### src/rtl/alu_sequencer.sv
// Multi-cycle ALU control sequencer: decodes an instruction class/function code, then steps
// IDLE -> LOAD -> (SHIFT x shamt) -> DONE. Optional abort input under macro ALU_SEQ_ABORT_EN.
module alu_sequencer (
  input  logic       clk,
  input  logic       rst,
  input  logic       start,
  input  logic [1:0] alu_op,
  input  logic [4:0] funccode,
  input  logic [4:0] shamt,
`ifdef ALU_SEQ_ABORT_EN
  input  logic       abort,
`endif
  output logic       busy,
  output logic       load_en,
  output logic       step_en,
  output logic [2:0] res_op,
  output logic       cin,
  output logic       dir,
  output logic       done
);

  localparam int unsigned CNT_W = 5;
  localparam int unsigned OP_W  = 3;

  localparam logic [1:0] ALU_R = 2'b01;
  localparam logic [1:0] ALU_I = 2'b10;

  localparam logic [OP_W-1:0] OP_ADD  = 3'b000;
  localparam logic [OP_W-1:0] OP_COMP = 3'b001;
  localparam logic [OP_W-1:0] OP_AND  = 3'b010;
  localparam logic [OP_W-1:0] OP_XOR  = 3'b011;
  localparam logic [OP_W-1:0] OP_SHL  = 3'b100;
  localparam logic [OP_W-1:0] OP_SHA  = 3'b101;

  typedef enum logic [1:0] {
    S_IDLE  = 2'b00,
    S_LOAD  = 2'b01,
    S_SHIFT = 2'b10,
    S_DONE  = 2'b11
  } state_t;

  state_t            state, state_next;
  logic              accept;
  logic [CNT_W-1:0]  cnt;
  logic              shift_q;
  logic [OP_W-1:0]   dec_op;
  logic              dec_dir;
  logic              dec_shift;

  // Instruction decode; only consumed on the accepting edge.
  always_comb begin
    dec_op    = OP_ADD;
    dec_dir   = 1'b0;
    dec_shift = 1'b0;
    case (alu_op)
      ALU_I: if (funccode == 5'b00001) dec_op = OP_COMP;
      ALU_R: begin
        case (funccode)
          5'b00001: dec_op = OP_COMP;
          5'b00010: dec_op = OP_AND;
          5'b00011: dec_op = OP_XOR;
          5'b00100, 5'b00101: begin dec_op = OP_SHL; dec_shift = 1'b1; end
          5'b00110, 5'b00111: begin dec_op = OP_SHL; dec_dir = 1'b1; dec_shift = 1'b1; end
          5'b01000, 5'b01001: begin dec_op = OP_SHA; dec_shift = 1'b1; end
          default: ;
        endcase
      end
      default: ;
    endcase
  end

  always_ff @(posedge clk or negedge rst) begin
    if (!rst) state <= S_IDLE;
    else      state <= state_next;
  end

  // Next-state logic; abort (when built in) overrides everything except DONE.
  always_comb begin
    state_next = state;
    accept     = 1'b0;
    case (state)
      S_IDLE:  if (start) begin state_next = S_LOAD; accept = 1'b1; end
      S_LOAD:  state_next = (shift_q && cnt != '0) ? S_SHIFT : S_DONE;
      S_SHIFT: if (cnt == CNT_W'(1)) state_next = S_DONE;
      S_DONE:  state_next = S_IDLE;
      default: state_next = S_IDLE;
    endcase
`ifdef ALU_SEQ_ABORT_EN
    if (abort && state != S_DONE) begin
      state_next = S_IDLE;
      accept     = 1'b0;
    end
`endif
  end

  // Registered outputs track the next state so they line up with the state register.
  always_ff @(posedge clk or negedge rst) begin
    if (!rst) begin
      busy    <= 1'b0;
      load_en <= 1'b0;
      step_en <= 1'b0;
      done    <= 1'b0;
      res_op  <= OP_ADD;
      cin     <= 1'b0;
      dir     <= 1'b0;
      shift_q <= 1'b0;
      cnt     <= '0;
    end else begin
      busy    <= (state_next != S_IDLE);
      load_en <= (state_next == S_LOAD);
      step_en <= (state_next == S_SHIFT);
      done    <= (state_next == S_DONE);
      if (accept) begin
        res_op  <= dec_op;
        cin     <= 1'b0;
        dir     <= dec_dir;
        shift_q <= dec_shift;
        cnt     <= shamt;
      end else if (state == S_SHIFT) begin
        cnt <= cnt - CNT_W'(1);
      end
    end
  end

endmodule

### config.mk
export PLATFORM = ihp-sg13g2
export DESIGN_NAME = alu_sequencer
export DESIGN_NICKNAME = d
export VERILOG_FILES = /design/src/rtl/alu_sequencer.sv
export SDC_FILE = /design/constraint.sdc
export NUM_CORES = 1
export LEC_CHECK = 0
export BUFFER_PORTS_ARGS = -buffer_cell sg13g2_buf_4
export CAP_MARGIN = 20
export CORE_MARGIN = 24
export CORE_UTILIZATION = 25
export DETAILED_ROUTE_END_ITERATION = 16
export PLACE_DENSITY = 0.47
export SYNTH_ARGS = -nofsm -noshare
export SYNTH_HDL_FRONTEND = slang
export SYNTH_SLANG_ARGS = --single-unit
export TNS_END_PERCENT = 1
### constraint.sdc
create_clock -name clk -period 1.25 [get_ports clk]
set_clock_uncertainty 0.1 [all_clocks]
set_input_delay 0.375 -clock clk [delete_from_list [all_inputs] [get_ports clk]]
set_output_delay 0.375 -clock clk [all_outputs]
set_load 0.05 [all_outputs]
==> flow_summary.toml, run 1 <==
[status]
status = "finished, final reports clean"

[cts]
clock_path_buffers = 2
ctsResizeCount = 0
clock_latency_ns = 0.18
postCtsHoldBufs = 0
htreeDepth = 2
cts.sinks = 15
clk_pin_slew_ns = 0.03
cts_tree = "done"
cts_setup_buffers = 0
cts-root-buf = "buf_4"
cts_buffers = 5

[detailed_routing]
firstDrtPassIters = 4
wl_metal2_mm = 1.640
drt_first_iter_violations = 66
drc_errors = 0
dr_total_vias = 709
drt_wl_total_mm = 2.873
ant_nets = 0
wire_per_inst_um = 23.17
wl_metal4_um = 15
via_per_inst = 5.718
dr_wl_metal3_mm = 1.218

[critical_path]
critPathLaunchType = "primary input"
r2r-start = "state[1]$_DFF_PN0_"
crit_path_top_delay_cell = "mux2_1"
worstPathMaxFanout = 6
critPathArrivalTime_ns = 0.99
crit_top_cell = "mux2_1"
crit_start = "start"
end_kind = "register"
timing_worst_setup_path_type = "in2reg"
worstReg2RegEnd = "cnt[1]$_DFFE_PN0P_"
rrSetupSlack_ns = 0.23
cp-endpoint = "cnt[4]$_DFFE_PN0P_"
slowest_delay_ns = 0.16
crit_chain = "buf_4 > nor2b_2 > nand2_2 > inv_2 > mux2_1 > mux2_1"
rr_worst_depth = 6
critPathRequiredTime_ns = 1.21

[synth]
syn_area_sq_um = 1433
yosys.cell_types.count = 23
ys.flop_type = "dfrbpq_1"
avgSynthCellArea_sq_um = 15.75
synth_largest_area_cell = "dfrbpq_1"
yosysWarnings = 1
synthCells = 91
synth_nets = 106
ys_seq_area_share_pct = 51.27
synth_top_area_share_pct = 51.27
synth_seq_cells = 15
yosys-top-cells-area = "dfrbpq_1, o21ai_1, nand2b_1"

[floorplan]
fp.dieW_um = 123.7
die_h_um = 123.7
die_area_sq_um = 15310
io_pins = 24
fp-row-count = 19
nWellTaps = 0
start_util_pct = 26.48
core-area_sq_um = 5412

[global_routing]
grt_antenna_before_repair = 0
grt_pass1_vias = 750
overflow = 0
grt_pass1_wl_mm = 4.809
grt_max_degree = 9
grt_usage_pct = 2.897

[final_layout]
diodes = 0
nets = 140
stdcell_count = 124
syn_to_final_growth_pct = 30.38
drive_above_1_share_pct = 25.81

[sta]
drv_fanout = 0
post-route-min-period_ns = 1.028
finalSetupTns_ns = 0
fin_crit_sh_pct = 82.25
fin_ws_ns = 0.2219
rsz0062_at_grt = "no"
hold_slack_ns = 0.1879
fmax_mhz = 972.6
relSlewSlack_pct = 89.42
hold_viol = 0
worstMarginPinSlew_ns = 0.2654
finalSetupViolCount = 0
maxSlewViolCount = 0

[flow_run]
drv_cap = 0

[min_path]
hold_path_class = "reg2reg"

[placement]
placedCellCount = 118
dp_slack_ns = 0.03288
dp_hpwl_mm = 2.422
port_buffers = 22
globalplace.congestion = 0.4885

[power_and_ir_drop]
leakage_nw = 230.5
cellPowerDensity_nw_per_um2 = 986.4
power.total_mw = 1.843
peakVddDrop_v = 0.01581
flip-flops by register name, summed over array words and instances, names as in the netlist:
register and count:
busy 1, step_en 1, cnt 5, state 2, done 1, load_en 1, res_op 3, dir 1
report_power, final:
part / internal (mW) / switching (mW) / total (mW)
combinational: 0.262 / 0.351 / 0.613
clock: 0.149 / 0.110 / 0.259
sequential: 0.895 / 0.0776 / 0.972
placed cells by master (no fill, tap or decap), types with 3 or more instances in the layout:
cell,netlist,routed
buf_4,0,27
nand3_1,4,4
dfrbpq_1,15,15
o21ai_1,11,11
nand2_1,6,6
buf_1,4,8
inv_1,7,8
nor3_1,3,3
a22oi_1,3,3
nand2b_1,8,8
a21o_1,3,3
or2_1,3,3
a21oi_1,7,7
layout make-up:
class | instances | area, sq um
tie cells | 1 | 7.258
fillers | 363 | 3544
repair buffers | 31 | 386.5
multi-input cells | 62 | 609.6
flip-flops and latches | 15 | 734.8
inverters | 9 | 52.62
clock buffers | 5 | 72.58
clock inverters | 1 | 5.443
per-stage QoR:
step           utilization (%)  cell area, sq um
6_report                 34.53              1869
5_1_grt                  34.53              1869
4_1_cts                  34.53              1869
3_5_place_dp             33.09              1791
3_3_place_gp             33.09              1791
2_1_floorplan                -              1433
synth_stat cells (2+ instances only):
master    number
a21oi_1        7
o21ai_1       11
buf_1          4
nor2b_1        2
nand2_1        6
a22oi_1        3
nand2b_1       8
a21o_1         3
dfrbpq_1      15
nor4_1         2
inv_1          7
mux2_1         2
nor2_1         2
nand3_1        4
or4_1          2
inv_2          2
or2_1          3
nor3_1         3
per-layer routing:
metal | share of wire (%) | up-vias | global-route usage (%)
Metal3 | 42 | 6 | 4.552
Metal2 | 57 | 316 | 7.365
Metal4 | 0.52 | 0 | 0
Metal1 | - | 387 | -
Metal5 | 0 | - | 0
cell families (layout without fill, tap and decap cells):
group	Yosys count	count (layout)	synth area share (%)
other	1	1	0.5064
muxes	2	2	2.532
buffers and inverters	13	46	5.697
DFF	15	15	51.27
xor gates and xnor gates	1	1	1.013
AOI/OAI and AO/OA	24	24	16.32
and+or+nand+nor	35	35	22.66
critical path, delay by kind of cell:
| kind | cells | cell delay [ns] |
|---|---|---|
| buf+inv | 2 | 0.13 |
| simple gates | 2 | 0.21 |
| mux | 2 | 0.27 |
worst min path at each step:
stage | depth (start not counted) | start | endpoint
after detailed placement | 2 | res_op[0]$_DFFE_PN0P_ | res_op[0]$_DFFE_PN0P_
after CTS | 2 | res_op[0]$_DFFE_PN0P_ | res_op[0]$_DFFE_PN0P_
after global routing | 2 | res_op[1]$_DFFE_PN0P_ | res_op[1]$_DFFE_PN0P_
final | 2 | res_op[0]$_DFFE_PN0P_ | res_op[0]$_DFFE_PN0P_
after global placement | 2 | res_op[1]$_DFFE_PN0P_ | res_op[1]$_DFFE_PN0P_
after floorplan | 2 | cnt[1]$_DFFE_PN0P_ | cnt[1]$_DFFE_PN0P_
(Power assumes the default switching activity.)
==> run 2, diff against run 1 <==
PLACE_DENSITY = 0.48   (was 0.47)
clock period = 0.9 ns   (was 1.25 ns; I/O delays follow)
==> run 2 against run 1 <==
The run now ends with negative setup slack unresolved. Worst hold slack lost 0.0051 ns. Combinational power rose by 71%. First-iteration DRC count is 64% lower. Clock-buffer cell count unchanged. Die area unchanged. Power is 50% higher. Largest cell class unchanged.
==> flow_summary.toml, run 2 (synthesis gave the netlist of run 1 again) <==
[floorplan]
die_h_um = 123.7
nWellTaps = 0
fp-row-count = 19
die_area_sq_um = 15310
start_util_pct = 26.48
fp.dieW_um = 123.7
io_pins = 24
core-area_sq_um = 5412

[sta]
rsz0062_at_grt = "yes"
fin_ws_ns = -0.02955
relSlewSlack_pct = 94.57
fmax_mhz = 1076
finalSetupViolCount = 3
worstMarginPinSlew_ns = 0.1361
hold_slack_ns = 0.1828
post-route-min-period_ns = 0.9295
maxSlewViolCount = 0
drv_fanout = 0
finalSetupTns_ns = -0.07587
hold_viol = 0
fin_crit_sh_pct = 103.3

[final_layout]
nets = 154
final_cell_mix = "buf_4, buf_1, o21ai_1, dfrbpq_1, buf_2"
final_common_cell = "buf_4"
syn_to_final_growth_pct = 43.16
diodes = 0
reg_top3 = "cnt: 5 flops, res_op: 3 flops, state: 2 flops"
largest_register_ffs = 5
top_register = "cnt"
drive_above_1_share_pct = 34.78

[detailed_routing]
via_per_inst = 5.312
dr_total_vias = 733
wire_per_inst_um = 22.19
drc_errors = 0
drt_first_iter_violations = 24
ant_nets = 0
drt_wl_total_mm = 3.062
firstDrtPassIters = 4

[status]
status = "finished with violations"
violations = "negative setup slack"

[global_routing]
grt_pass1_vias = 781
overflow = 0
grt_pass1_wl_mm = 4.982
grt_max_degree = 9
grt_antenna_before_repair = 0
grt_usage_pct = 2.995

[power_and_ir_drop]
leakage_nw = 219.5
peakVddDrop_v = 0.008811
cellPowerDensity_nw_per_um2 = 1344

[min_path]
hold_path_class = "in2reg"

[critical_path]
critPathArrivalTime_ns = 0.89
critPathRequiredTime_ns = 0.86
critPathLaunchType = "register"
timing_worst_setup_path_type = "reg2reg"
worstPathMaxFanout = 3
end_kind = "register"

[cts]
clk_pin_slew_ns = 0.04
clock_latency_ns = 0.18
cts_tree = "done"
postCtsHoldBufs = 0
cts-root-buf = "buf_4"
clock_path_buffers = 2
cts.sinks = 15
cts_buffers = 5
htreeDepth = 2

[placement]
port_buffers = 22
globalplace.congestion = 0.4854
dp_hpwl_mm = 2.519

[flow_run]
drv_cap = 0
==> run 2: final timing paths <==
kind	start	slack [ns]	depth (start not counted)	end
worst min register to register	res_op[0]$_DFFE_PN0P_	0.21	2	res_op[0]$_DFFE_PN0P_
max in group asynchronous	rst	0.37	2	load_en$_DFF_PN0_
worst max register to register	cnt[1]$_DFFE_PN0P_	-0.03	5	done$_DFF_PN0_
min in group asynchronous	rst	0.21	1	state[1]$_DFF_PN0_
worst max-delay path	cnt[1]$_DFFE_PN0P_	-0.03	5	done$_DFF_PN0_
worst min-delay path	funccode[2]	0.18	3	dir$_DFFE_PN0P_
==> run 2: repair_timing <==
| item | CTS | global route |
|---|---|---|
| endpoints found under the setup margin | 5 | 16 |
| gates resized for setup | 5 | 13 |
| pin swaps | 3 | 0 |
| setup buffers | 1 | 0 |
==> run 2: area by class of cell <==
type                    count  area [sq um]
fillers                   363          3360
flip-flops and latches     15         742.1
multi-input cells          62         626.0
repair buffers             45         544.3
clock buffers               5         72.58
inverters                   9         54.43
tie cells                   1         7.258
clock inverters             1         5.443
==> run 2: metrics by stage <==
step                      util [%]  cell area [sq um]  setup slack (ns)  std cells  power [mW]
after floorplan                  -               1433           -0.1286         91       1.903
after global routing         37.91               2052          -0.09312        138       2.930
after CTS                    37.14               2010          -0.02478        138       2.723
after detailed placement     35.13               1901           -0.1760        131       2.312
after global placement       35.13               1901           -0.1536        131       2.300
final                        37.91               2052          -0.02955        138       2.759
==> run 2: power breakdown <==
group          total (mW)  internal [mW]  switching (mW)
Sequential           1.34           1.25          0.0928
Clock               0.366          0.207           0.160
Combinational        1.05          0.486           0.561
==> run 2: routing by layer <==
layer	vias up	global-route usage, %	wire length, um	share of wire (%)
Metal3	7	4.300	1207	39
Metal5	-	0	0	0
Metal4	0	0	18	0.59
Metal2	309	8.144	1836	60
Metal1	417	-	-	-
==> run 2: critical path: stages (launching register included) <==
cell      delay, ns
dfrbpq_1       0.20
nor4_1         0.15
buf_2          0.12
a21o_1         0.11
nand2b_1       0.08
nand2_1        0.04
==> run 3, diff against run 2 <==
GPL_ROUTABILITY_DRIVEN = 0   (was unset)
RECOVER_POWER = 25   (was unset)
==> run 3 against run 2 <==
The run still ends with negative setup slack unresolved. Combinational power about the same. Die area unchanged. Cell area down 0.35%. First-iteration DRC count unchanged. Critical path depth unchanged. Clock power about the same. Setup slack about the same. Largest cell class unchanged. Largest power group unchanged. Highest routed layer unchanged.
==> flow_summary.toml, run 3 (synthesis gave the netlist of run 1 again) <==
[status]
status = "finished with violations"
violations = "negative setup slack"

[detailed_routing]
wire_per_inst_um = 22.20
drt_wl_total_mm = 3.064
via_per_inst = 5.319
dr_total_vias = 734
drc_errors = 0
drt_first_iter_violations = 24
wl_metal4_um = 18
firstDrtPassIters = 4
dr_wl_metal3_mm = 1.209
ant_nets = 0
wl_metal2_mm = 1.836

[sta]
hold_viol = 0
fin_crit_sh_pct = 103.3
fmax_mhz = 1076
maxSlewViolCount = 0
fin_ws_ns = -0.02955
finalSetupViolCount = 3
post-route-min-period_ns = 0.9295
drv_fanout = 0
worstMarginPinSlew_ns = 0.2459
relSlewSlack_pct = 90.19
rsz0062_at_grt = "yes"

[floorplan]
fp.dieW_um = 123.7
io_pins = 24
nWellTaps = 0
die_h_um = 123.7
core-area_sq_um = 5412
start_util_pct = 26.48
die_area_sq_um = 15310
fp-row-count = 19

[min_path]
worstHoldPathCells = 3
hold_path_class = "in2reg"

[final_layout]
final_common_cell = "buf_4"
reg_top3 = "cnt: 5 flops, res_op: 3 flops, state: 2 flops"
drive_above_1_share_pct = 34.06
syn_to_final_growth_pct = 42.66
largest_register_ffs = 5
diodes = 0
nets = 154
final_cell_mix = "buf_4, buf_1, o21ai_1, dfrbpq_1, buf_2"
fin_area_sq_um = 2045
top_register = "cnt"

[global_routing]
metal2_usage_pct = 8.144
grt-busiest-layer = "Metal2"
grt_pass1_vias = 781
use_metal4_pct = 0
grt_max_degree = 9
gr-usage-metal3_pct = 4.300
grt_pass1_wl_mm = 4.982
grt_usage_pct = 2.995
grt_antenna_before_repair = 0
overflow = 0

[critical_path]
critPathLaunchType = "register"
end_kind = "register"
crit_path_top_delay_cell = "dfrbpq_1"
critPathArrivalTime_ns = 0.89
timing_worst_setup_path_type = "reg2reg"
worstPathMaxFanout = 3
critPathRequiredTime_ns = 0.86
crit_chain = "nor4_1 > buf_2 > a21o_1 > nand2b_1 > nand2_1"
rrSetupSlack_ns = -0.03
slowest_delay_ns = 0.20
rr_worst_depth = 5

[placement]
postPlaceCellArea_sq_um = 1901
dp_slack_ns = -0.1760
dp_hpwl_mm = 2.519
port_buffers = 22

[cts]
cts_buffers = 5
postCtsHoldBufs = 0
clk_pin_slew_ns = 0.04
clock_path_buffers = 2
cts.sinks = 15
cts-root-buf = "buf_4"
htreeDepth = 2
cts_tree = "done"
clock_latency_ns = 0.18

[power_and_ir_drop]
cellPowerDensity_nw_per_um2 = 1348
leakage_nw = 219.7
peakVddDrop_v = 0.008810

[flow_run]
drv_cap = 0
-- run 3: cell types whose count changed in the layout (fill, tap and decap cells not counted) --
cell,previous run,this run
buf_1,14,15
buf_4,24,23
-- run 3: metrics by stage --
stage               hold WS (ns)  power [mW]  cells  setup TNS, ns  utilization (%)
floorplan                 0.1730       1.903     91        -0.4401                -
global placement          0.1863       2.300    131         -1.071            35.13
detailed placement        0.1918       2.312    131         -1.096            35.13
CTS                       0.1793       2.723    138       -0.07195            37.14
global route              0.1771       2.929    138        -0.4372            37.78
finish                    0.1828       2.757    138       -0.07587            37.78
-- run 3: cell type report --
type | count | area (sq um)
Multi-Input combinational cell | 62 | 626.0
Fill cell | 364 | 3368
Inverter | 9 | 54.43
Sequential cell | 15 | 742.1
Clock buffer | 5 | 72.58
Timing Repair Buffer | 45 | 537.1
Clock inverter | 1 | 5.443
Tie cell | 1 | 7.258
-- run 3: final timing paths --
kind,endpoint,startpoint
max,done$_DFF_PN0_,cnt[1]$_DFFE_PN0P_
min,dir$_DFFE_PN0P_,funccode[2]
max reg2reg,done$_DFF_PN0_,cnt[1]$_DFFE_PN0P_
min reg2reg,res_op[0]$_DFFE_PN0P_,res_op[0]$_DFFE_PN0P_
max in group asynchronous,load_en$_DFF_PN0_,rst
min in group asynchronous,state[1]$_DFF_PN0_,rst
-- run 3: power breakdown --
part	internal, mW	total (mW)	switching, mW
Clock	0.207	0.366	0.160
Sequential	1.25	1.34	0.0928
Combinational	0.485	1.05	0.561
-- run 3: timing repair --
item                                   in CTS  in global routing
resized for setup                           5                 13
endpoints found under the hold margin       0                  0
setup buffers                               1                  0
pin swaps                                   3                  0
setup endpoints to repair                   5                 16
-- run 3: layer usage --
layer | vias up | share of wire (%)
Metal2 | 310 | 60
Metal1 | 417 | -
Metal4 | 0 | 0.59
Metal3 | 7 | 39
Metal5 | - | 0
-- run 3: worst max-delay path: cells and delay by family (launching register included) --
kind | cells | cell delay [ns]
AND/OR/NAND/NOR | 3 | 0.27
flip-flops | 1 | 0.20
buffers and inverters | 1 | 0.12
AO/OA/AOI/OAI | 1 | 0.11
